$ cat src/rtl/ym3438_out_mixer.sv
// rtl/ym3438_out_mixer.sv - per-channel pan and stereo frame summing of YM3438 channel samples.
// Optional YM2612 DAC ladder crossover emulation is enabled by defining YM_LADDER_EN.
module ym3438_out_mixer #(
    parameter int NUM_CH = 6,
    parameter int OUT_W  = 12
) (
    input  logic                MCLK,
    input  logic                reset,
    input  logic                slot_en,
    input  logic                ch_valid,
    input  logic                frame_sync,
    input  logic [8:0]          ch_out,
    input  logic [2*NUM_CH-1:0] pan,
    output logic [OUT_W-1:0]    out_l,
    output logic [OUT_W-1:0]    out_r,
    output logic                out_valid,
    output logic [2:0]          slot_dbg
);

    localparam logic [2:0] LAST_SLOT = 3'(NUM_CH - 1);

    logic [2:0]              slot_q, slot_d;
    logic signed [OUT_W-1:0] acc_l_q, acc_l_d;
    logic signed [OUT_W-1:0] acc_r_q, acc_r_d;
    logic signed [OUT_W-1:0] out_l_q, out_l_d;
    logic signed [OUT_W-1:0] out_r_q, out_r_d;
    logic                    out_valid_q, out_valid_d;
    logic                    frame_seen_q, frame_seen_d;

    logic [2:0]              k;
    logic                    pan_l, pan_r;
    logic signed [OUT_W-1:0] s_ext;
    logic signed [OUT_W-1:0] add_l, add_r;
    logic signed [OUT_W-1:0] base_l, base_r;
    logic signed [OUT_W-1:0] sum_l, sum_r;
`ifdef YM_LADDER_EN
    logic signed [OUT_W-1:0] ofs;
`endif

    always_comb begin
        slot_d       = slot_q;
        acc_l_d      = acc_l_q;
        acc_r_d      = acc_r_q;
        out_l_d      = out_l_q;
        out_r_d      = out_r_q;
        out_valid_d  = 1'b0;
        frame_seen_d = frame_seen_q;

        // Offset binary to two's complement: flip the MSB, then sign-extend.
        s_ext  = {{(OUT_W-9){~ch_out[8]}}, ~ch_out[8], ch_out[7:0]};
        k      = frame_sync ? 3'd0 : slot_q;
        pan_l  = pan[{k, 1'b1}];
        pan_r  = pan[{k, 1'b0}];
        base_l = frame_sync ? '0 : acc_l_q;
        base_r = frame_sync ? '0 : acc_r_q;

`ifdef YM_LADDER_EN
        // The ladder offset lands on both sides, even when a side is panned off.
        ofs   = s_ext[OUT_W-1] ? -OUT_W'(4) : OUT_W'(4);
        add_l = ch_valid ? (pan_l ? s_ext + ofs : ofs) : '0;
        add_r = ch_valid ? (pan_r ? s_ext + ofs : ofs) : '0;
`else
        add_l = (ch_valid && pan_l) ? s_ext : '0;
        add_r = (ch_valid && pan_r) ? s_ext : '0;
`endif

        sum_l = base_l + add_l;
        sum_r = base_r + add_r;

        if (slot_en) begin
            if (frame_sync) begin
                frame_seen_d = 1'b1;
            end
            if (k == LAST_SLOT) begin
                slot_d  = 3'd0;
                acc_l_d = '0;
                acc_r_d = '0;
                if (frame_seen_q) begin
                    out_l_d     = sum_l;
                    out_r_d     = sum_r;
                    out_valid_d = 1'b1;
                end
            end else begin
                slot_d  = k + 3'd1;
                acc_l_d = sum_l;
                acc_r_d = sum_r;
            end
        end
    end

    always_ff @(posedge MCLK) begin
        if (reset) begin
            slot_q       <= 3'd0;
            acc_l_q      <= '0;
            acc_r_q      <= '0;
            out_l_q      <= '0;
            out_r_q      <= '0;
            out_valid_q  <= 1'b0;
            frame_seen_q <= 1'b0;
        end else begin
            slot_q       <= slot_d;
            acc_l_q      <= acc_l_d;
            acc_r_q      <= acc_r_d;
            out_l_q      <= out_l_d;
            out_r_q      <= out_r_d;
            out_valid_q  <= out_valid_d;
            frame_seen_q <= frame_seen_d;
        end
    end

    assign out_l     = out_l_q;
    assign out_r     = out_r_q;
    assign out_valid = out_valid_q;
    assign slot_dbg  = slot_q;

endmodule

$ cat config.mk
export PLATFORM = asap7
export DESIGN_NAME = ym3438_out_mixer
export DESIGN_NICKNAME = d
export VERILOG_FILES = /design/src/rtl/ym3438_out_mixer.sv
export SDC_FILE = /design/constraint.sdc
export NUM_CORES = 1
export LEC_CHECK = 0
export BUFFER_PORTS_ARGS = -buffer_cell BUFx2_ASAP7_75t_R
export CAP_MARGIN = 25
export CORE_UTILIZATION = 55
export CORNER = TC
export CTS_CLUSTER_SIZE = 8
export DETAILED_ROUTE_END_ITERATION = 10
export PLACE_DENSITY = 0.74
export SYNTH_ARGS = -nofsm -noshare
export SYNTH_HDL_FRONTEND = slang
export SYNTH_SLANG_ARGS = --single-unit
$ cat constraint.sdc
# times in ps, capacitances in fF
create_clock -name MCLK -period 515 [get_ports MCLK]
set_clock_uncertainty 5 [all_clocks]
set_input_delay 77.25 -clock MCLK [delete_from_list [all_inputs] [get_ports MCLK]]
set_output_delay 77.25 -clock MCLK [all_outputs]
set_load 0.5 [all_outputs]
After elaboration in Yosys (flattened, before gate mapping)

Cells that the tools add are included.
W data, S select, Z words.

Add/subtract/negate cells: 3
Magnitude comparators: 2
Equality and inequality tests: 1
Mux-type cells: 13
Bitwise logic cells: 3
Reduce and logical (&&, ||, !) cells: 5

Operators with widths:

| kind                  | count |
|---|---|
| $mux W12              | 6 |
| $add A12 B12 Y12      | 2 |
| $lt A4 B5 Y1 const B  | 2 |
| $bmux W1 S3           | 2 |
| $mux W3               | 2 |
| $add A3 B1 Y3 const B | 1 |
| $eq A3 B3 Y1 const B  | 1 |
| $mux W1               | 3 |
| $not A1 Y1            | 3 |
| $reduce_and A3 Y1     | 1 |
| $reduce_or A3 Y1      | 1 |
| $logic_and A1 B1 Y1   | 2 |
| $reduce_and A2 Y1     | 1 |

Bits in registers: 53
Input port bits: 26
Output and inout port bits: 28
Logic and storage cells: 34

Depth between registers and ports, before layout

Gate-level depths: netlist of the first run.

Depth in word-level cells: 7
Mapped depth: 16
Gate-level depth less buffers: 14

Worst setup path after synthesis of the first run

No wires, ideal clock.

Kind: input-to-reg
From: in frame_sync
To: reg out_l_q[10] (netlist: out_l[10])
Library setup time: 21.0 ps
Arrival: 456.4 ps
Data required time: 489.0 ps
Path slack: 32.6 ps
Cell stages on the path: 13
Path buffers: 1
Cells stage by stage: BUFx6f -> INVx2 -> AND3x1 -> AO221x1 -> OA21x2 -> AND2x2 -> FAx1 -> OR3x1 -> OA222x2 -> OR4x1 -> OA21x2 -> XNOR2x2 -> AOI21x1

Cells in the longest elaborated chain, start to end: 6
Elaborated cells on any way between the ends: 9
Classes of those cells: 1 x add/sub; 1 x eq/ne; 5 x mux; 2 x reduce/logical

Ends and longest elaborated chain:

| item                          | RTL line | text |
|---|---|---|
| start, declared               | 11       | `input logic frame_sync,` |
| $mux W3                       | 51       | `k = frame_sync ? 3'd0 : slot_q;` |
| $bmux W1 S3                   | 52       | `pan_l = pan[{k, 1'b1}];` |
| $mux W1 (implied by the code) | 52       |  |
| $logic_and A1 B1 Y1           | 63       | `add_l = (ch_valid && pan_l) ? s_ext : '0;` |
| $mux W12                      | 63       |  |
| $add A12 B12 Y12              | 67       | `sum_l = base_l + add_l;` |
| end signal, assigned          | 104      | `out_l_q <= out_l_d;` |
| end, declared                 | 25       | `logic signed [OUT_W-1:0] out_l_q, out_l_d;` |

Several ways; a longest one is shown, not always the timed one. The select of a mux whose other input is x is not followed.
A chain may end at the register's enable or synchronous reset.

Worst setup path in the final report of the first run

From: reg slot_q[0] (netlist: slot_dbg[0])
To: reg acc_r_q[8]

Cells in the longest elaborated chain, start to end: 7
Elaborated cells on any way between the ends: 8
Classes of those cells: 1 x add/sub; 1 x eq/ne; 5 x mux; 1 x reduce/logical

Ends and longest elaborated chain:

| item                          | RTL line | text |
|---|---|---|
| start, declared               | 22       | `logic [2:0] slot_q, slot_d;` |
| start signal, assigned        | 101      | `slot_q <= slot_d;` |
| $mux W3 (*)                   | 51       |  |
| $bmux W1 S3                   | 53       | `pan_r = pan[{k, 1'b0}];` |
| $mux W1 (implied by the code) | 53       |  |
| $logic_and A1 B1 Y1           | 64       | `add_r = (ch_valid && pan_r) ? s_ext : '0;` |
| $mux W12                      | 64       |  |
| $add A12 B12 Y12              | 68       | `sum_r = base_r + add_r;` |
| $mux W12 (*)                  | 74       | `if (k == LAST_SLOT) begin` |
| end signal, assigned          | 103      | `acc_r_q <= acc_r_d;` |
| end, declared                 | 24       | `logic signed [OUT_W-1:0] acc_r_q, acc_r_d;` |

Mark *: on every way between the ends. The rest lies on a longest branch, timed or not. The select of a mux whose other input is x is not followed.

==> flow_summary.json, run 1 <==
{
  "die_w_um": 12.7,
  "overflow": 0,
  "drc": 0,
  "finalCriticalPeriod_ps": 486,
  "n_antenna_cell": 0,
  "multi_input_area_um2": 41.5,
  "grt_usage_pct": 9.46,
  "finalSetupViolCount": 0,
  "reg2reg_to": "acc_r_q[8]$_SDFFE_PP0P_",
  "tritoncts": "built",
  "wl_m4_um": 99,
  "dieHeight_um": 12.7,
  "synth-seq-area-share_pct": 24.7,
  "max_freq_ghz": 2.06,
  "switching_share_pct": 30.8,
  "grt_pass1_wl_um": 2040,
  "initial_core_util_pct": 55.9,
  "row_count": 39,
  "fin_setup_tns_ps": 0,
  "r2r_start": "slot_dbg[0]$_SDFFE_PP0P_",
  "ctsHoldBuffers": 0,
  "worstPathArrival_ps": 528,
  "core_um2": 112,
  "drive_above_1_share_pct": 48.4,
  "syn_avg_cell_area_um2": 0.122,
  "synth_ff_type": "DFFHQNx1",
  "synth_area_um2": 62.6,
  "cts-root-buf": "BUFx4",
  "grt_pass1_vias": 4367,
  "path_buf_inv": 2,
  "cpPeakStageDelay_ps": 91,
  "seq_power_share_pct": 48.7,
  "switchingPower_uw": 81.4,
  "regArea_um2": 15.5,
  "r2r_slack_ps": 29,
  "cts_max_level": 2,
  "stdcell_area_um2": 67.6,
  "start_kind": "flop",
  "endpoint": "acc_r_q[8]$_SDFFE_PP0P_",
  "area_growth_pct": 7.89,
  "leakage_nw": 64.9,
  "relSlewSlack_pct": 53.2,
  "ys_types": 42,
  "rsz0062_at_grt": "false",
  "synth_fp_nets": 543,
  "synthArstFlopShare_pct": 0,
  "clk_latency_ps": 59,
  "dp.cells": 622,
  "route.m3.wl_um": 659,
  "grt_max_degree": 25,
  "cts_setup_buffers": 0,
  "startpoint": "slot_dbg[0]$_SDFFE_PP0P_",
  "clock_path_buffers": 2,
  "wl_per_cell_um": 2.02,
  "hold_path.class": "input pin to flop",
  "synth_seq_cells": 53,
  "p_per_area_nw_per_um2": 3920,
  "reg2reg_depth": 14,
  "status": "complete, no violations",
  "drt-m2-wl_um": 490,
  "dpl-instance-area_um2": 66.7,
  "pwr-share-clk_pct": 25.5,
  "nets": 579,
  "critPathCaptureType": "flop",
  "cp.required_ps": 557,
  "drt-initial-drc-count": 85,
  "drtAntennaViolNets": 0,
  "worst_pin_slew_ps": 150,
  "critical_path_class": "flop to flop",
  "cp_slowest_cell": "DFFHQNx1",
  "clkTransAtPathRegs_ps": 30,
  "dp_hpwl_um": 981,
  "fill_cells": 616,
  "p_int_uw": 183,
  "final_cells": 630,
  "io_pins": 54,
  "dr.pass1.iters": 4,
  "clock_sinks": 53,
  "hold_viol_final": 0,
  "drt_wl_total_um": 1270,
  "critical_path.top_delay_family": "compound AO/OA/AOI/OAI gates",
  "ir_drop_uv": 1900,
  "critPathMostFrequentCell": "AO21x1",
  "postSynthCellCount": 515,
  "cts_resized": 0,
  "crit_fanout": 11,
  "maxCapViolations": 0,
  "slew_violations": 0,
  "cp_num_cells": 14,
  "cts_buffers": 5,
  "ys_warn_count": 1,
  "gp_congestion": 0.543,
  "via_per_inst": 7.34,
  "path_cells": "INVx2, AO21x1, AO221x1, AO21x1, AND2x2, FAx1, INVx1, AOI22x1, OAI22x1, MAJx2, MAJx2, AO21x1, XNOR2x2, AO32x1",
  "io_buffers": 53,
  "period_share_pct": 94.4,
  "die-area_um2": 161,
  "vias": 4624,
  "combPwrFrac_pct": 25.8
}
-- flip-flops by register name (all words and copies together), names as in the netlist --
| signal | flops |
|---|---|
| out_valid | 1 |
| acc_r_q | 12 |
| slot_dbg | 3 |
| frame_seen_q | 1 |
| acc_l_q | 12 |
| out_r | 12 |
| out_l | 12 |
-- synthesized netlist by cell type, types with 6 or more instances --
master | count | area share, %
OA21x2 | 27 | 4.4
BUFx2 | 25 | 2.9
OA211x2 | 33 | 6.1
NOR2x1 | 28 | 3.9
AOI21x1 | 10 | 1.9
AND3x1 | 6 | 0.84
BUFx6f | 6 | 1.4
OR3x1 | 12 | 1.7
MAJx2 | 10 | 2.1
OAI22x1 | 21 | 4.9
AND2x2 | 46 | 6.4
INVx1 | 60 | 4.2
NAND2x1 | 27 | 3.8
AO22x1 | 6 | 1.3
XOR2x2 | 9 | 2.3
OR2x2 | 17 | 2.4
AO21x1 | 25 | 3.5
DFFHQNx1 | 53 | 25
AO32x1 | 8 | 1.5
AND4x1 | 6 | 0.98
XNOR2x2 | 37 | 9.5
-- power by group through the flow --
stage	registers (mW)	clock network, mW	logic [mW]
floorplan	0.133	0	0.0598
finish	0.129	0.0676	0.0683
global placement	0.134	0	0.0672
global route	0.129	0.0707	0.0709
CTS	0.129	0.0677	0.0679
detailed placement	0.134	0	0.0678
-- worst reg2reg max path, stage by stage (launching register included) --
cell,delay (ps)
DFFHQNx1,91
INVx2,36
AO21x1,35
AO221x1,31
AO21x1,26
AND2x2,25
FAx1,26
INVx1,23
AOI22x1,19
OAI22x1,17
MAJx2,30
MAJx2,31
AO21x1,25
XNOR2x2,31
AO32x1,24
-- cell type report --
| class | count | share of cell area, % |
|---|---|---|
| timing repair buffer | 62 | 6.97 |
| multi-input combinational | 366 | 61.4 |
| tap | 78 | 3.37 |
| clock inverter | 1 | 0.173 |
| clock buffer | 7 | 1.10 |
| sequential | 53 | 22.9 |
| inverter | 63 | 4.14 |
-- stage by stage --
stage / setup slack [ps] / hold WS, ps / total power [mW] / utilization, %
6_report: 28.8 / 43.0 / 0.265 / 60.3
5_1_grt: 10.1 / 44.1 / 0.271 / 60.3
4_1_cts: 30.4 / 43.0 / 0.265 / 60.3
3_5_place_dp: 21.6 / 48.6 / 0.202 / 59.6
3_3_place_gp: 27.2 / 46.7 / 0.202 / 59.6
2_1_floorplan: 32.6 / 45.2 / 0.193 / -
-- cells by family (layout without fill, tap and decap cells) --
family	count (synthesis)	in the layout	synth area share [%]
adders and majority gates	12	12	2.75
buffers and inverters	96	133	9.10
DFF	53	53	24.7
AOI/OAI and AO/OA	152	152	29.0
xor gates and xnor gates	46	46	11.8
and+or+nand+nor	156	156	22.7
-- how the worst min path moves through the flow --
stage,from,end,slack (ps),cells after the start
6_report,reset,slot_dbg[1]$_SDFFE_PP0P_,43,2
5_1_grt,reset,slot_dbg[1]$_SDFFE_PP0P_,44,2
4_1_cts,reset,slot_dbg[1]$_SDFFE_PP0P_,43,2
3_5_place_dp,acc_l_q[11]$_SDFFE_PP0P_,acc_l_q[11]$_SDFFE_PP0P_,49,1
3_3_place_gp,acc_l_q[11]$_SDFFE_PP0P_,acc_l_q[11]$_SDFFE_PP0P_,47,1
2_1_floorplan,acc_l_q[11]$_SDFFE_PP0P_,acc_l_q[11]$_SDFFE_PP0P_,45,1
-- routing by layer --
metal	track usage (%)	part of all wire, %	vias up
M4	2.38	7.8	29
M7	0	0	-
M2	20.6	38	2530
M6	0	0	0
M1	-	-	1839
M3	21.0	52	226
M5	1.62	1.8	0
-- layout by cell type (no fill, tap or decap), drive strengths merged, types with 5 or more instances in the layout --
master,instances
AND2,46
AND3,6
AND4,7
AO21,25
AO22,8
AO221,5
AO32,8
AOI21,10
BUF,69
DFFHQN,53
INV,64
MAJ,10
NAND2,27
NOR2,30
OA21,27
OA211,33
OAI22,21
OR2,17
OR3,12
OR4,5
XNOR2,37
XOR2,9
No activity file was read; power rests on OpenSTA's default activity.
==> inputs of run 2 (changes only) <==
Settings changed: SETUP_SLACK_MARGIN set to 50.0.
==> run 2 against run 1 <==
Hold slack worse by 0.59 ps. Power up 5.8%. Critical path depth fell by 1. Sequential cell count did not move. Largest cell class unchanged. Highest routed layer unchanged.
==> flow_summary.json, run 2 (synthesis gave the netlist of run 1 again) <==
{
  "status": "complete, no violations",
  "finalSetupViolCount": 0,
  "via_per_inst": 7.27,
  "max_freq_ghz": 2.15,
  "whs_endpoint": "slot_dbg[1]$_SDFFE_PP0P_",
  "gp_congestion": 0.568,
  "overflow": 0,
  "route.m3.wl_um": 663,
  "worst_pin_slew_ps": 162,
  "drt-initial-drc-count": 93,
  "reg2reg_depth": 13,
  "clk_latency_ps": 61,
  "fin_setup_tns_ps": 0,
  "hold_path.class": "input pin to flop",
  "io_buffers": 53,
  "mostFrequentLayoutCells": "INVx1, BUFx2, DFFHQNx1",
  "reg2reg_to": "acc_l_q[10]$_SDFFE_PP0P_",
  "nets": 582,
  "tritoncts": "built",
  "final_util_pct": 60.9,
  "switching_share_pct": 29.2,
  "wl_per_cell_um": 2.03,
  "min_from": "reset",
  "core_um2": 112,
  "crit_fanout": 7,
  "vias": 4605,
  "dieHeight_um": 12.7,
  "row_count": 39,
  "clkTransAtPathRegs_ps": 32,
  "dp_hpwl_um": 993,
  "r2r_start": "slot_dbg[0]$_SDFFE_PP0P_",
  "critPathCaptureType": "flop",
  "drc": 0,
  "clock_sinks": 53,
  "initial_core_util_pct": 55.9,
  "clock_path_buffers": 2,
  "pwr-share-clk_pct": 29.5,
  "die-area_um2": 161,
  "cts_max_level": 2,
  "final_common_cell": "INVx1",
  "period_share_pct": 90.3,
  "grt_pass1_wl_um": 2050,
  "rsz0062_at_grt": "true",
  "setup_slack_ps": 50.1,
  "cts_buffers": 5,
  "relSlewSlack_pct": 49.4,
  "hold_ws_ps": 42.4,
  "hold_viol_final": 0,
  "p_int_uw": 198,
  "n_antenna_cell": 0,
  "ir_drop_uv": 1680,
  "drtAntennaViolNets": 0,
  "post-place-ws_ps": 15.3,
  "drive_above_1_share_pct": 48.8,
  "area_growth_pct": 8.91,
  "finalCriticalPeriod_ps": 465,
  "leakage_nw": 66.3,
  "total_power_uw": 280,
  "start_kind": "flop",
  "dr.pass1.iters": 3,
  "seq_power_share_pct": 46.0,
  "cts-root-buf": "BUFx4",
  "wl_m4_um": 95,
  "hold_depth": 2,
  "die_w_um": 12.7,
  "switchingPower_uw": 81.8,
  "r2r_slack_ps": 50,
  "drt_wl_total_um": 1290,
  "drt-m2-wl_um": 506,
  "worstPathArrival_ps": 505,
  "combPwrFrac_pct": 24.5,
  "critical_path_class": "flop to flop",
  "grt_usage_pct": 9.55,
  "grt_max_degree": 27,
  "p_per_area_nw_per_um2": 4110,
  "io_pins": 54,
  "grt_pass1_vias": 4350,
  "slew_violations": 0,
  "cp.required_ps": 555,
  "maxCapViolations": 0
}
-- run 2: final cells by class --
cell class                 instances  area [µm²]
multi-input combinational        366        41.6
tap                               78        2.27
clock buffer                       7        1.06
inverter                          63        2.84
clock inverter                     1      0.0729
sequential                        53        15.5
fill                             649        43.8
timing repair buffer              65        4.90
-- run 2: metrics by stage --
stage	cell area (µm²)	std cells
2_1_floorplan	62.9	515
3_3_place_gp	66.8	622
3_5_place_dp	66.8	622
4_1_cts	68.0	631
5_1_grt	68.2	633
6_report	68.2	633
-- run 2: worst max-delay path by stage --
stage                                    end  slack, ps                      from  cells past startpoint
floorplan            acc_r_q[8]$_SDFFE_PP0P_         45                frame_sync                     16
global placement     acc_r_q[8]$_SDFFE_PP0P_         22                frame_sync                     14
detailed placement   acc_r_q[8]$_SDFFE_PP0P_         15                frame_sync                     14
CTS                  acc_r_q[8]$_SDFFE_PP0P_         50  slot_dbg[0]$_SDFFE_PP0P_                     14
global route        acc_l_q[10]$_SDFFE_PP0P_         41  slot_dbg[0]$_SDFFE_PP0P_                     13
finish              acc_l_q[10]$_SDFFE_PP0P_         50  slot_dbg[0]$_SDFFE_PP0P_                     13
-- run 2: worst max-delay path: stages, from the launching register on --
cell and delay [ps]:
DFFHQNx2 83, BUFx2 36, AND2x2 23, AO21x1 24
AO221x1 34, OA21x2 28, AND2x4 21, FAx1 32
OA22x2 34, OA222x2 34, OR4x1 20, OA21x2 23
XNOR2x2 38, OAI22x1 13
-- run 2: power by group through the flow --
stage | sequential (mW) | clock [mW] | combinational, mW
after floorplan | 0.133 | 0 | 0.0603
after global placement | 0.134 | 0 | 0.0671
after detailed placement | 0.134 | 0 | 0.0676
after CTS | 0.129 | 0.0829 | 0.0682
after global routing | 0.129 | 0.0859 | 0.0711
final | 0.129 | 0.0827 | 0.0686
-- run 2: metal layers --
layer	GRT usage, %	up-vias	part of all wire (%)
M1	-	1845	-
M7	0	-	0
M4	2.50	26	7.4
M6	0	0	0
M3	20.9	217	52
M2	20.9	2517	39
M5	1.75	0	1.6
-- run 2: timing repair --
item,CTS,global route
endpoints found under the setup margin,10,10
gates resized for setup,1,1
setup buffers,1,2
hold buffers,0,0
pin swaps,0,8
hold endpoints to repair,0,0
